$ cat config.mk
export PLATFORM = asap7
export DESIGN_NAME = bus_wdt
export DESIGN_NICKNAME = d
export VERILOG_FILES = /design/src/rtl/bus_wdt.sv
export SDC_FILE = /design/constraint.sdc
export NUM_CORES = 1
export LEC_CHECK = 0
export BUFFER_PORTS_ARGS = -buffer_cell BUFx2_ASAP7_75t_R
export CAP_MARGIN = 20
export CORE_UTILIZATION = 39
export CORNER = TC
export CTS_BUF_LIST = BUFx4_ASAP7_75t_R
export CTS_CLUSTER_DIAMETER = 40
export DETAILED_ROUTE_END_ITERATION = 10
export SKIP_LAST_GASP = 1
export SYNTH_ARGS = -nofsm -noshare
export SYNTH_HDL_FRONTEND = slang
export SYNTH_SLANG_ARGS = --single-unit
export TNS_END_PERCENT = 20
$ cat constraint.sdc
# times in ps, capacitances in fF
create_clock -name clk -period 790 [get_ports clk]
set_input_delay 79 -clock clk [delete_from_list [all_inputs] [get_ports clk]]
set_output_delay 79 -clock clk [all_outputs]
set_load 2 [all_outputs]
$ cat src/rtl/bus_wdt.sv
// Bus-cycle watchdog: times each CPU bus cycle and drives berr_n when no dtack/vpa termination arrives.
// Optional build macro BUS_WDT_IACK_EXEMPT_EN: interrupt-acknowledge cycles (fc=7) are not timed.
module bus_wdt #(
    parameter int TIMEOUT     = 64,
    parameter int VPA_TIMEOUT = 256,
    parameter int CNT_W       = 9
) (
    input  logic        clk,
    input  logic        rst_n,
    input  logic        en,
    input  logic        as_n,
    input  logic        dtack_n,
    input  logic        vpa_n,
    input  logic [2:0]  cpu_fc,
    input  logic [22:0] cpu_addrbus,
    input  logic        clr_fault_n,
    output logic        berr_n,
    output logic        fault_valid,
    output logic [22:0] fault_addr,
    output logic [2:0]  fault_fc,
    output logic [7:0]  fault_cnt
);

    // state    | meaning
    // IDLE     | no bus cycle being timed
    // COUNT    | cycle in progress, counter running toward the active limit
    // BERR     | timeout hit, berr_n held low until as_n is sampled high
    // WAIT_END | cycle terminated (or exempt), waiting for as_n high
    typedef enum logic [1:0] {
        S_IDLE     = 2'd0,
        S_COUNT    = 2'd1,
        S_BERR     = 2'd2,
        S_WAIT_END = 2'd3
    } state_t;

    localparam logic [CNT_W-1:0] LIM_DTACK = CNT_W'(TIMEOUT);
    localparam logic [CNT_W-1:0] LIM_VPA   = CNT_W'(VPA_TIMEOUT);
    localparam logic [CNT_W-1:0] CNT_ONE   = CNT_W'(1);

    state_t           state_q;
    state_t           state_d;
    logic [CNT_W-1:0] cnt_q;
    logic [CNT_W-1:0] cnt_d;
    logic [CNT_W-1:0] limit;
    logic             vpa_seen_q;
    logic             vpa_seen_d;
    logic             shadow_load;
    logic [22:0]      shadow_addr_q;
    logic [2:0]       shadow_fc_q;
    logic             fault_event;
    logic             iack_exempt;
    logic             berr_n_q;
    logic             fault_valid_q;
    logic [22:0]      fault_addr_q;
    logic [2:0]       fault_fc_q;
    logic [7:0]       fault_cnt_q;

`ifdef BUS_WDT_IACK_EXEMPT_EN
    assign iack_exempt = (cpu_fc == 3'b111);
`else
    assign iack_exempt = 1'b0;
`endif

    // vpa_n seen this edge already selects the slow limit, so the compare below uses it at once.
    assign limit = (vpa_seen_q || !vpa_n) ? LIM_VPA : LIM_DTACK;

    always_comb begin
        state_d     = state_q;
        cnt_d       = cnt_q;
        vpa_seen_d  = vpa_seen_q;
        shadow_load = 1'b0;
        fault_event = 1'b0;
        case (state_q)
            S_IDLE: begin
                if (!as_n && en) begin
                    if (iack_exempt) begin
                        state_d = S_WAIT_END;
                    end else begin
                        state_d     = S_COUNT;
                        cnt_d       = CNT_ONE;
                        vpa_seen_d  = 1'b0;
                        shadow_load = 1'b1;
                    end
                end
            end
            S_COUNT: begin
                if (as_n) begin
                    state_d = S_IDLE;
                    cnt_d   = '0;
                end else if (!en) begin
                    state_d = S_IDLE;
                    cnt_d   = '0;
                end else if (!dtack_n) begin
                    state_d = S_WAIT_END;
                end else begin
                    if (!vpa_n) begin
                        vpa_seen_d = 1'b1;
                    end
                    // >= rather than == keeps a late switch to a smaller limit from wrapping
                    if (cnt_q >= limit) begin
                        state_d     = S_BERR;
                        fault_event = 1'b1;
                    end else begin
                        cnt_d = cnt_q + CNT_ONE;
                    end
                end
            end
            S_BERR: begin
                if (as_n) begin
                    state_d = S_IDLE;
                    cnt_d   = '0;
                end
            end
            S_WAIT_END: begin
                if (as_n) begin
                    state_d = S_IDLE;
                    cnt_d   = '0;
                end
            end
            default: begin
                state_d = S_IDLE;
                cnt_d   = '0;
            end
        endcase
    end

    always_ff @(posedge clk or negedge rst_n) begin
        if (!rst_n) begin
            state_q    <= S_IDLE;
            cnt_q      <= '0;
            vpa_seen_q <= 1'b0;
            berr_n_q   <= 1'b1;
        end else begin
            state_q    <= state_d;
            cnt_q      <= cnt_d;
            vpa_seen_q <= vpa_seen_d;
            berr_n_q   <= (state_d != S_BERR);
        end
    end

    always_ff @(posedge clk or negedge rst_n) begin
        if (!rst_n) begin
            shadow_addr_q <= '0;
            shadow_fc_q   <= '0;
        end else if (shadow_load) begin
            shadow_addr_q <= cpu_addrbus;
            shadow_fc_q   <= cpu_fc;
        end
    end

    // First fault wins unless a clear lands on the same edge, in which case the new fault is kept.
    always_ff @(posedge clk or negedge rst_n) begin
        if (!rst_n) begin
            fault_valid_q <= 1'b0;
            fault_addr_q  <= '0;
            fault_fc_q    <= '0;
            fault_cnt_q   <= '0;
        end else if (fault_event) begin
            if (fault_cnt_q != 8'hFF) begin
                fault_cnt_q <= fault_cnt_q + 8'd1;
            end
            if (!fault_valid_q || !clr_fault_n) begin
                fault_valid_q <= 1'b1;
                fault_addr_q  <= shadow_addr_q;
                fault_fc_q    <= shadow_fc_q;
            end
        end else if (!clr_fault_n) begin
            fault_valid_q <= 1'b0;
        end
    end

    assign berr_n      = berr_n_q;
    assign fault_valid = fault_valid_q;
    assign fault_addr  = fault_addr_q;
    assign fault_fc    = fault_fc_q;
    assign fault_cnt   = fault_cnt_q;

    berr_tracks_state: assert property (@(posedge clk) disable iff (!rst_n)
        berr_n_q == (state_q != S_BERR));

endmodule

==> results of run 1 <==
## critical path: stages, from the launching register on
cell         delay, ps
DFFASRHQNx1         89
OR4x1               74
OR4x1              111
AND2x2              52
AOI21x1             13
## cells in the final DEF, fill, tap and decap left out
cell type | Yosys | routed
NOR2x1 | 28 | 28
NAND2x1 | 8 | 8
OR3x1 | 7 | 7
AOI21x1 | 29 | 29
XNOR2x2 | 3 | 3
BUFx2 | 5 | 68
OR4x1 | 6 | 6
OA211x2 | 2 | 2
NOR2x2 | 1 | 1
NOR3x1 | 1 | 1
INVx4 | 0 | 2
OR3x2 | 1 | 1
OA21x2 | 3 | 3
XNOR2x1 | 3 | 3
INVx1 | 53 | 53
OA31x2 | 1 | 1
BUFx4 | 0 | 9
DFFASRHQNx1 | 74 | 74
BUFx3 | 0 | 1
AO21x1 | 36 | 36
OR2x2 | 5 | 5
INVx3 | 0 | 5
AND4x1 | 2 | 2
NAND3x1 | 2 | 2
TIEHIx1 | 1 | 74
AND3x1 | 7 | 7
OAI22x1 | 1 | 1
AND2x2 | 30 | 30
OAI21x1 | 4 | 4
OR5x1 | 2 | 2
## cell type report
class / count / area share
Sequential cell: 74 / 0.463
Multi-Input combinational cell: 182 / 0.299
Timing Repair Buffer: 69 / 0.0832
Tie cell: 74 / 0.0534
Tap cell: 82 / 0.0394
Inverter: 53 / 0.0382
Clock buffer: 9 / 0.0152
Clock inverter: 7 / 0.00890
## kinds of logic (layout without fill, tap and decap cells)
logic type	count (synthesis)	count (layout)	share of synthesized area
AND/OR/NAND/NOR	100	100	0.184
AO/OA/AOI/OAI	76	76	0.158
flip-flops	74	74	0.561
buffers and inverters	66	138	0.0758
XOR/XNOR	6	6	0.0201
other	1	74	0.000875
## how the worst max path moves through the flow
stage,start,to,slack [ps],cells past startpoint
final,state_q[0]$_DFF_PN0_,fault_addr[9]$_DFFE_PN0P_,420,4
after global routing,state_q[0]$_DFF_PN0_,fault_addr[13]$_DFFE_PN0P_,406,4
after CTS,state_q[0]$_DFF_PN0_,fault_addr[13]$_DFFE_PN0P_,421,4
after detailed placement,en,fault_addr[1]$_DFFE_PN0P_,409,6
after global placement,en,fault_addr[3]$_DFFE_PN0P_,408,6
after floorplan,en,fault_addr[16]$_DFFE_PN0P_,501,8
## power by group through the flow
stage                     combinational (W)  sequential, W  clock [W]
after floorplan                   0.0000249       0.000110          0
after global placement            0.0000313       0.000111          0
after detailed placement          0.0000315       0.000111          0
after CTS                         0.0000317       0.000109  0.0000669
after global routing              0.0000339       0.000109  0.0000707
final                             0.0000316       0.000108  0.0000651
## state kept, by name, summed over array words and instances, names as in the netlist
register,count
fault_fc,3
fault_cnt,8
state_q,2
cnt_q,9
fault_valid,1
shadow_fc_q,3
shadow_addr_q,23
berr_n,1
vpa_seen_q,1
fault_addr,23
## per-layer routing
layer	vias up	global-route usage	wire length, um
M1	1226	-	-
M2	1761	0.148	363
M3	152	0.116	400
M4	42	0.0242	73
M5	0	0.0311	43
M6	0	0	0
M7	-	0	0
## metrics by stage
stage	util	area, um2	total power, W	setup slack [ps]	hold WS (ps)
global placement	0.474	59.2	0.000142	408	58.4
detailed placement	0.474	59.2	0.000143	409	58.6
floorplan	-	53.2	0.000135	501	52.3
finish	0.485	60.6	0.000205	420	32.7
CTS	0.485	60.6	0.000207	421	30.6
global route	0.485	60.6	0.000214	406	28.3
==> results_dict.tcl, run 1 <==
set metrics [dict create \
    status "finished clean" \
    worstRegToRegCells 4 \
    grt_pass1_wl_um 1460 \
    maxSlewHeadroom 0.240 \
    r2r_end "fault_addr[9]$_DFFE_PN0P_" \
    cts_max_level 3 \
    ctsLongestPathBuffers 2 \
    cts_tree "done" \
    grt_max_degree 53 \
    combPwrFrac 0.154 \
    postRouteAntennaNets 0 \
    drt_first_pass_iters 2 \
    finalMaxSlewViolations 0 \
    cts_buffers 9 \
    setup_violations 0 \
    synth.top_cells.by_count "DFFASRHQNx1 (74), INVx1 (53), AO21x1 (36)" \
    cts_hold_buf 0 \
    place_hpwl_um 614 \
    worstPathRequired_ps 833 \
    synth.most_common_cell "DFFASRHQNx1" \
    grt_pass1_vias 3097 \
    syn_area_per_cell_um2 0.155 \
    stdcell_count 550 \
    ys_top_cells_by_area "DFFASRHQNx1 (56%), AOI21x1 (6.8%), AO21x1 (6.3%)" \
    sw_frac_of_total 0.327 \
    worst_setup_path_end_kind "flip-flop" \
    die_h_um 13.3 \
    synth_cells 323 \
    holdPathStages 2 \
    finalSetupTns_ps 0 \
    clkPwrFrac 0.317 \
    core-area_um2 125 \
    max_freq_ghz 2.71 \
    num_antenna_cells 0 \
    rsz0062_at_grt "false" \
    rows 41 \
    fillerInstances 700 \
    seq_power_share 0.529 \
    grt_overflow 0 \
    p_int_w 0.000138 \
    wire_per_inst_um 1.60 \
    dp_cells 534 \
    synth_flop_cell "DFFASRHQNx1" \
    yosys.area.top_type "DFFASRHQNx1" \
    seqCellArea_um2 28.1 \
    start_util 0.400 \
    cp.arrival_ps 413 \
    drive_above_1_share 0.280 \
    synth.distinct_cells 28 \
    hold_violations 0 \
    postCtsSetupBuffers 0 \
    p_leak_nw 43.8 \
    skew_ps 4.87 \
    nNetsFinal 496 \
    num_vias 3181 \
    numPortBuffers 68 \
    drcViolationCount 0 \
    ir_worst_vdd_uv 1830 \
    gp_congestion 0.509 \
    ys_ff_latch 74 \
    p_per_area_mw_per_mm2 3390 \
    drv_cap 0 \
    critPathLaunchType "flip-flop" \
    critPathMaxFanout 27 \
    ctsResizeCount 0 \
    seq_area_frac_synth 0.561 \
    ios 69 \
    track_usage 0.0641 \
    wirelength_um 881 \
    criticalPathCategory "flip-flop to flip-flop" \
    clock_latency_ps 65 \
    die_w_um 13.3 \
    layout-area-overhead-vs-synth_pct 21.2 \
    finalCritPeriodShare 0.468 \
    ys_async_sr_fraction 1.00 \
    die_area_um2 178 \
    hp-class "input port to flip-flop" \
    worstReg2RegStart "state_q[0]$_DFF_PN0_" \
    max_slew.worst_pin.slew_ps 243 \
    hold_path_end "shadow_addr_q[7]$_DFFE_PN0P_" \
    multi_input_area_um2 18.1 \
    routed_via_density 5.78 \
    fin_crit_ps 370 \
    ys_warn_count 1 \
    p_sw_w 0.0000670 \
    hp-start "cpu_addrbus[7]" \
    path_clk_slew_ps 24 \
    clock-sinks 74 \
    netlist.area_leader.share 0.561 \
    netlist_area_um2 50.0 \
    reg2reg_slack_ps 420 \
    drtIter0Drc 50 \
    cts.root.buffer_cell "BUFx4" \
]
(Power assumes the default switching activity.)
==> inputs of run 2 (changes only) <==
==> constraint.sdc (replaced) <==
# times in ps, capacitances in fF
create_clock -name clk -period 310 [get_ports clk]
set_input_delay 31 -clock clk [delete_from_list [all_inputs] [get_ports clk]]
set_output_delay 31 -clock clk [all_outputs]
set_load 2 [all_outputs]
==> run 2 against run 1 <==
Wire length increased by 3.4%. Critical path depth increased by 1. Cell area increased by 6.1%. Worst setup slack got worse by 400 ps. Worst hold slack got worse by 28 ps. Critical path type unchanged. Largest cell class unchanged. Non-clock buffer count increased by 46.
==> results_dict.tcl, run 2 (synthesis results as in run 1) <==
set metrics [dict create \
    status "finished clean" \
    critPathLaunchType "flip-flop" \
    finalCritPeriodShare 0.937 \
    final_cell_mix "BUFx2 (105), DFFASRHQNx1 (74), TIEHIx1 (74), INVx1 (53), AO21x1 (36)" \
    ir_worst_vdd_uv 4390 \
    drtIter0Drc 85 \
    drcViolationCount 0 \
    hp-class "input port to flip-flop" \
    gp_congestion 0.512 \
    max_slew.worst_pin.slew_ps 163 \
    fin_crit_ps 290 \
    die_w_um 13.3 \
    max_freq_ghz 3.44 \
    cts_hold_buf 27 \
    maxSlewHeadroom 0.492 \
    cpMostUsedCell "OR4x1" \
    criticalPathCategory "flip-flop to flip-flop" \
    grt_pass1_wl_um 1480 \
    place_hpwl_um 636 \
    grt_overflow 0 \
    numPortBuffers 68 \
    drt_first_pass_iters 2 \
    grt_pass1_vias 3161 \
    critPathLaunch "state_q[0]$_DFF_PN0_" \
    drv_cap 0 \
    utilization 0.515 \
    rsz0062_at_grt "false" \
    wire_per_inst_um 1.53 \
    grt_busiest_layer "M2" \
    clock_latency_ps 63 \
    use_m3 0.118 \
    dp_cells 543 \
    use_m4 0.0226 \
    start_util 0.400 \
    p_leak_nw 48.5 \
    ctsResizeCount 0 \
    setup_violations 0 \
    cts_buffers 9 \
    drive_above_1_share 0.343 \
    layout-area-overhead-vs-synth_pct 28.6 \
    worstPathRequired_ps 353 \
    core-area_um2 125 \
    critPathMaxFanout 27 \
    grt_use_m2 0.148 \
    hp-start "cpu_fc[0]" \
    postRouteAntennaNets 0 \
    num_antenna_cells 0 \
    path_clk_slew_ps 22 \
    num_vias 3397 \
    slowest_stage "DFFASRHQNx1" \
    cts_tree "done" \
    cts.root.buffer_cell "BUFx4" \
    reg2reg_slack_ps 20 \
    stdcell_count 595 \
    finalSetupTns_ps 0 \
    fin_ws_ps 19.5 \
    place_area_um2 60.2 \
    wirelength_um 911 \
    ios 69 \
    mostFrequentLayoutCell "BUFx2" \
    finalMaxSlewViolations 0 \
    cts_max_level 3 \
    skew_ps 4.32 \
    place_ws_ps 19.0 \
    die_area_um2 178 \
    cp.arrival_ps 334 \
    worstReg2RegStart "state_q[0]$_DFF_PN0_" \
    worst_setup_path_end_kind "flip-flop" \
    crit_chain "OR4x1 -> OR4x1 -> BUFx3 -> AND2x2 -> AOI21x1" \
    track_usage 0.0646 \
    ctsLongestPathBuffers 2 \
    clock-sinks 74 \
    postCtsSetupBuffers 0 \
    rows 41 \
    hold_violations 0 \
    nNetsFinal 542 \
    grt_max_degree 53 \
    final_cell_area_um2 64.3 \
    die_h_um 13.3 \
    p_per_area_mw_per_mm2 8300 \
    slowest_delay_ps 81 \
    routed_via_density 5.71 \
]
run 2: where the power goes:
| group | leakage (nW) | switching, W | total [W] | internal, W |
|---|---|---|---|---|
| Clock | 1.64 | 0.0000944 | 0.000167 | 0.0000725 |
| Sequential | 13.3 | 0.0000223 | 0.000276 | 0.000254 |
| Combinational | 33.5 | 0.0000466 | 0.0000903 | 0.0000437 |
run 2: stage by stage:
stage | power [W] | hold WS [ps]
after floorplan | 0.000344 | 4.33
after global placement | 0.000364 | 55.7
after detailed placement | 0.000366 | 56.0
after CTS | 0.000535 | 0.122
after global routing | 0.000553 | 0.125
final | 0.000534 | 4.89
run 2: worst paths after layout:
kind                                              endpoint  depth (start not counted)
worst max-delay path             fault_addr[4]$_DFFE_PN0P_                          5
worst max register to register   fault_addr[4]$_DFFE_PN0P_                          5
min in group asynchronous       fault_addr[18]$_DFFE_PN0P_                          2
max in group asynchronous        fault_addr[4]$_DFFE_PN0P_                          3
worst min register to register   fault_addr[6]$_DFFE_PN0P_                          1
worst min-delay path            shadow_fc_q[0]$_DFFE_PN0P_                          3
run 2: layer usage:
layer / share of wire / wire (um) / vias to the layer above
M3: 0.46 / 418 / 160
M5: 0.053 / 48 / 0
M2: 0.41 / 370 / 1875
M1: - / - / 1318
M6: 0 / 0 / 0
M4: 0.082 / 75 / 44
M7: 0 / 0 / -
run 2: layout make-up:
class | instances | area (um2)
Fill cell | 664 | 60.6
Inverter | 53 | 2.32
Multi-Input combinational cell | 182 | 18.1
Tie cell | 74 | 3.24
Clock buffer | 12 | 1.22
Clock inverter | 3 | 0.204
Sequential cell | 74 | 28.1
Tap cell | 82 | 2.39
Timing Repair Buffer | 115 | 8.76
run 2: worst max-delay path, delay by kind of cell, from the launching register on:
kind,cells,cell delay (ps)
DFF,1,81
AOI/OAI and AO/OA,1,12
buffers and inverters,1,38
and+or+nand+nor,3,134
==> inputs of run 3 (changes only) <==
--- a/config.mk
+++ b/config.mk
@@ -12,6 +12,7 @@
 export CTS_BUF_LIST = BUFx4_ASAP7_75t_R
 export CTS_CLUSTER_DIAMETER = 40
 export DETAILED_ROUTE_END_ITERATION = 10
+export PLACE_DENSITY = 0.75
 export SKIP_LAST_GASP = 1
 export SYNTH_ARGS = -nofsm -noshare
 export SYNTH_HDL_FRONTEND = slang
==> run 3 against run 2 <==
Critical path depth did not move. Largest power group unchanged. Die area did not move. Cell area fell by 0.16%. Count of clock-buffer cells in the layout fell by 1. First-iteration DRC count fell by 9.4%. Largest cell class unchanged. Clock skew fell by 0.53 ps. Critical path type unchanged. Final cell count did not move. Sequential power barely moved. Non-clock buffer count did not move. Worst setup slack got worse by 5.7 ps. Via count rose by 1.4%. Global-route usage rose by 0.13 points.
==> results_dict.tcl, run 3 (synthesis results as in run 1) <==
set metrics [dict create \
    path_clk_slew_ps 22 \
    final_cell_mix "BUFx2 (108), DFFASRHQNx1 (74), TIEHIx1 (74), INVx1 (53), AO21x1 (36)" \
    hold_violations 0 \
    postCtsSetupBuffers 0 \
    criticalPathCategory "flip-flop to flip-flop" \
    finalCritPeriodShare 0.955 \
    postRouteAntennaNets 0 \
    dp_cells 540 \
    final_cell_area_um2 64.2 \
    max_slew.worst_pin.slew_ps 92.3 \
    cts_buffers 9 \
    drive_above_1_share 0.343 \
    die_area_um2 178 \
    ctsLongestPathBuffers 2 \
    crit_chain "BUFx3 -> OA31x2 -> OA211x2 -> NAND3x1 -> AND3x1" \
    num_vias 3443 \
    die_w_um 13.3 \
    fin_crit_ps 296 \
    critPathMaxFanout 15 \
    place_area_um2 59.9 \
    max_freq_ghz 3.38 \
    holdPathStages 3 \
    numPortBuffers 68 \
    nNetsFinal 542 \
    mostFrequentLayoutCell "BUFx2" \
    slowest_delay_ps 76 \
    core-area_um2 125 \
    worst_setup_path_end_kind "flip-flop" \
    drv_cap 0 \
    worstPathRequired_ps 354 \
    wire_per_inst_um 1.53 \
    ios 69 \
    num_antenna_cells 0 \
    hp-class "input port to flip-flop" \
    rsz0062_at_grt "false" \
    rows 41 \
    cts_max_level 3 \
    skew_ps 3.79 \
    grt_pass1_vias 3372 \
    worstRegToRegCells 5 \
    finalMaxSlewViolations 0 \
    drt_first_pass_iters 4 \
    ctsResizeCount 0 \
    wirelength_um 913 \
    cts_tree "done" \
    start_util 0.400 \
    stdcell_count 595 \
    finalSetupTns_ps 0 \
    ir_worst_vdd_uv 3950 \
    clock-sinks 74 \
    track_usage 0.0660 \
    fillerInstances 625 \
    clock_latency_ps 63 \
    critPathLaunchType "flip-flop" \
    slowest_stage "DFFASRHQNx1" \
    gp_congestion 0.550 \
    grt_max_degree 52 \
    place_hpwl_um 645 \
    grt_overflow 0 \
    cts.root.buffer_cell "BUFx4" \
    drcViolationCount 0 \
    cp.arrival_ps 340 \
    grt_pass1_wl_um 1520 \
    layout-area-overhead-vs-synth_pct 28.4 \
    utilization 0.514 \
    routed_via_density 5.79 \
    status "finished clean" \
    p_leak_nw 48.1 \
    p_per_area_mw_per_mm2 8200 \
    drtIter0Drc 77 \
    die_h_um 13.3 \
    maxSlewHeadroom 0.712 \
    setup_violations 0 \
]
run 3: cell types whose count changed in the layout (fill, tap and decap cells not counted):
cell   previous run  this run
BUFx2           105       108
BUFx3             6         3
INVx2             1         3
BUFx4            12        11
INVx3             2         1
run 3: worst paths after layout:
path	from	end	slack, ps
worst max-delay path	state_q[0]$_DFF_PN0_	cnt_q[7]$_DFFE_PN0P_	14
worst min-delay path	cpu_addrbus[20]	shadow_addr_q[20]$_DFFE_PN0P_	4
worst max register to register	state_q[0]$_DFF_PN0_	cnt_q[7]$_DFFE_PN0P_	14
worst min register to register	shadow_addr_q[6]$_DFFE_PN0P_	fault_addr[6]$_DFFE_PN0P_	55
max in group asynchronous	rst_n	fault_addr[21]$_DFFE_PN0P_	213
min in group asynchronous	rst_n	fault_valid$_DFFE_PN0P_	7
run 3: per-layer routing:
layer | part of all wire | wire (um) | vias to the layer above | global-route usage
M2 | 0.37 | 341 | 1888 | 0.140
M3 | 0.48 | 442 | 189 | 0.129
M1 | - | - | 1318 | -
M4 | 0.091 | 83 | 48 | 0.0244
M5 | 0.048 | 44 | 0 | 0.0327
M6 | 0 | 0 | 0 | 0
M7 | 0 | 0 | - | 0
run 3: power by group:
part           total [W]  internal [W]  leakage [nW]  switching, W
clock           0.000160     0.0000671          1.54     0.0000924
sequential      0.000276      0.000254          13.3     0.0000222
combinational  0.0000910     0.0000437          33.2     0.0000472
run 3: final cells by class:
cell class / instances / area (um2) / area share
Sequential cell: 74 / 28.1 / 0.437
Multi-Input combinational cell: 182 / 18.1 / 0.282
Timing Repair Buffer: 115 / 8.72 / 0.136
Tie cell: 74 / 3.24 / 0.0504
Tap cell: 82 / 2.39 / 0.0372
Inverter: 53 / 2.32 / 0.0361
Clock buffer: 11 / 1.12 / 0.0175
Clock inverter: 4 / 0.248 / 0.00386
run 3: worst max-delay path: cells and delay by family, from the launching register on:
family	cells	cell delay [ps]
AND/OR/NAND/NOR	2	64
AO/OA/AOI/OAI	2	105
flip-flops	1	76
buffers and inverters	1	32
run 3: timing repair:
item | in CTS | in global routing
hold buffers | 29 | 11
hold endpoints to repair | 48 | 11
setup endpoints to repair | 0 | 0
run 3: per-stage QoR:
| stage | hold WS [ps] | worst slack (ps) | power, W |
|---|---|---|---|
| 2_1_floorplan | 4.33 | 31.1 | 0.000344 |
| 3_3_place_gp | 52.6 | 25.2 | 0.000363 |
| 3_5_place_dp | 53.9 | 18.4 | 0.000365 |
| 4_1_cts | 0.426 | 16.5 | 0.000529 |
| 5_1_grt | -0.139 | 4.90 | 0.000548 |
| 6_report | 3.61 | 13.9 | 0.000527 |
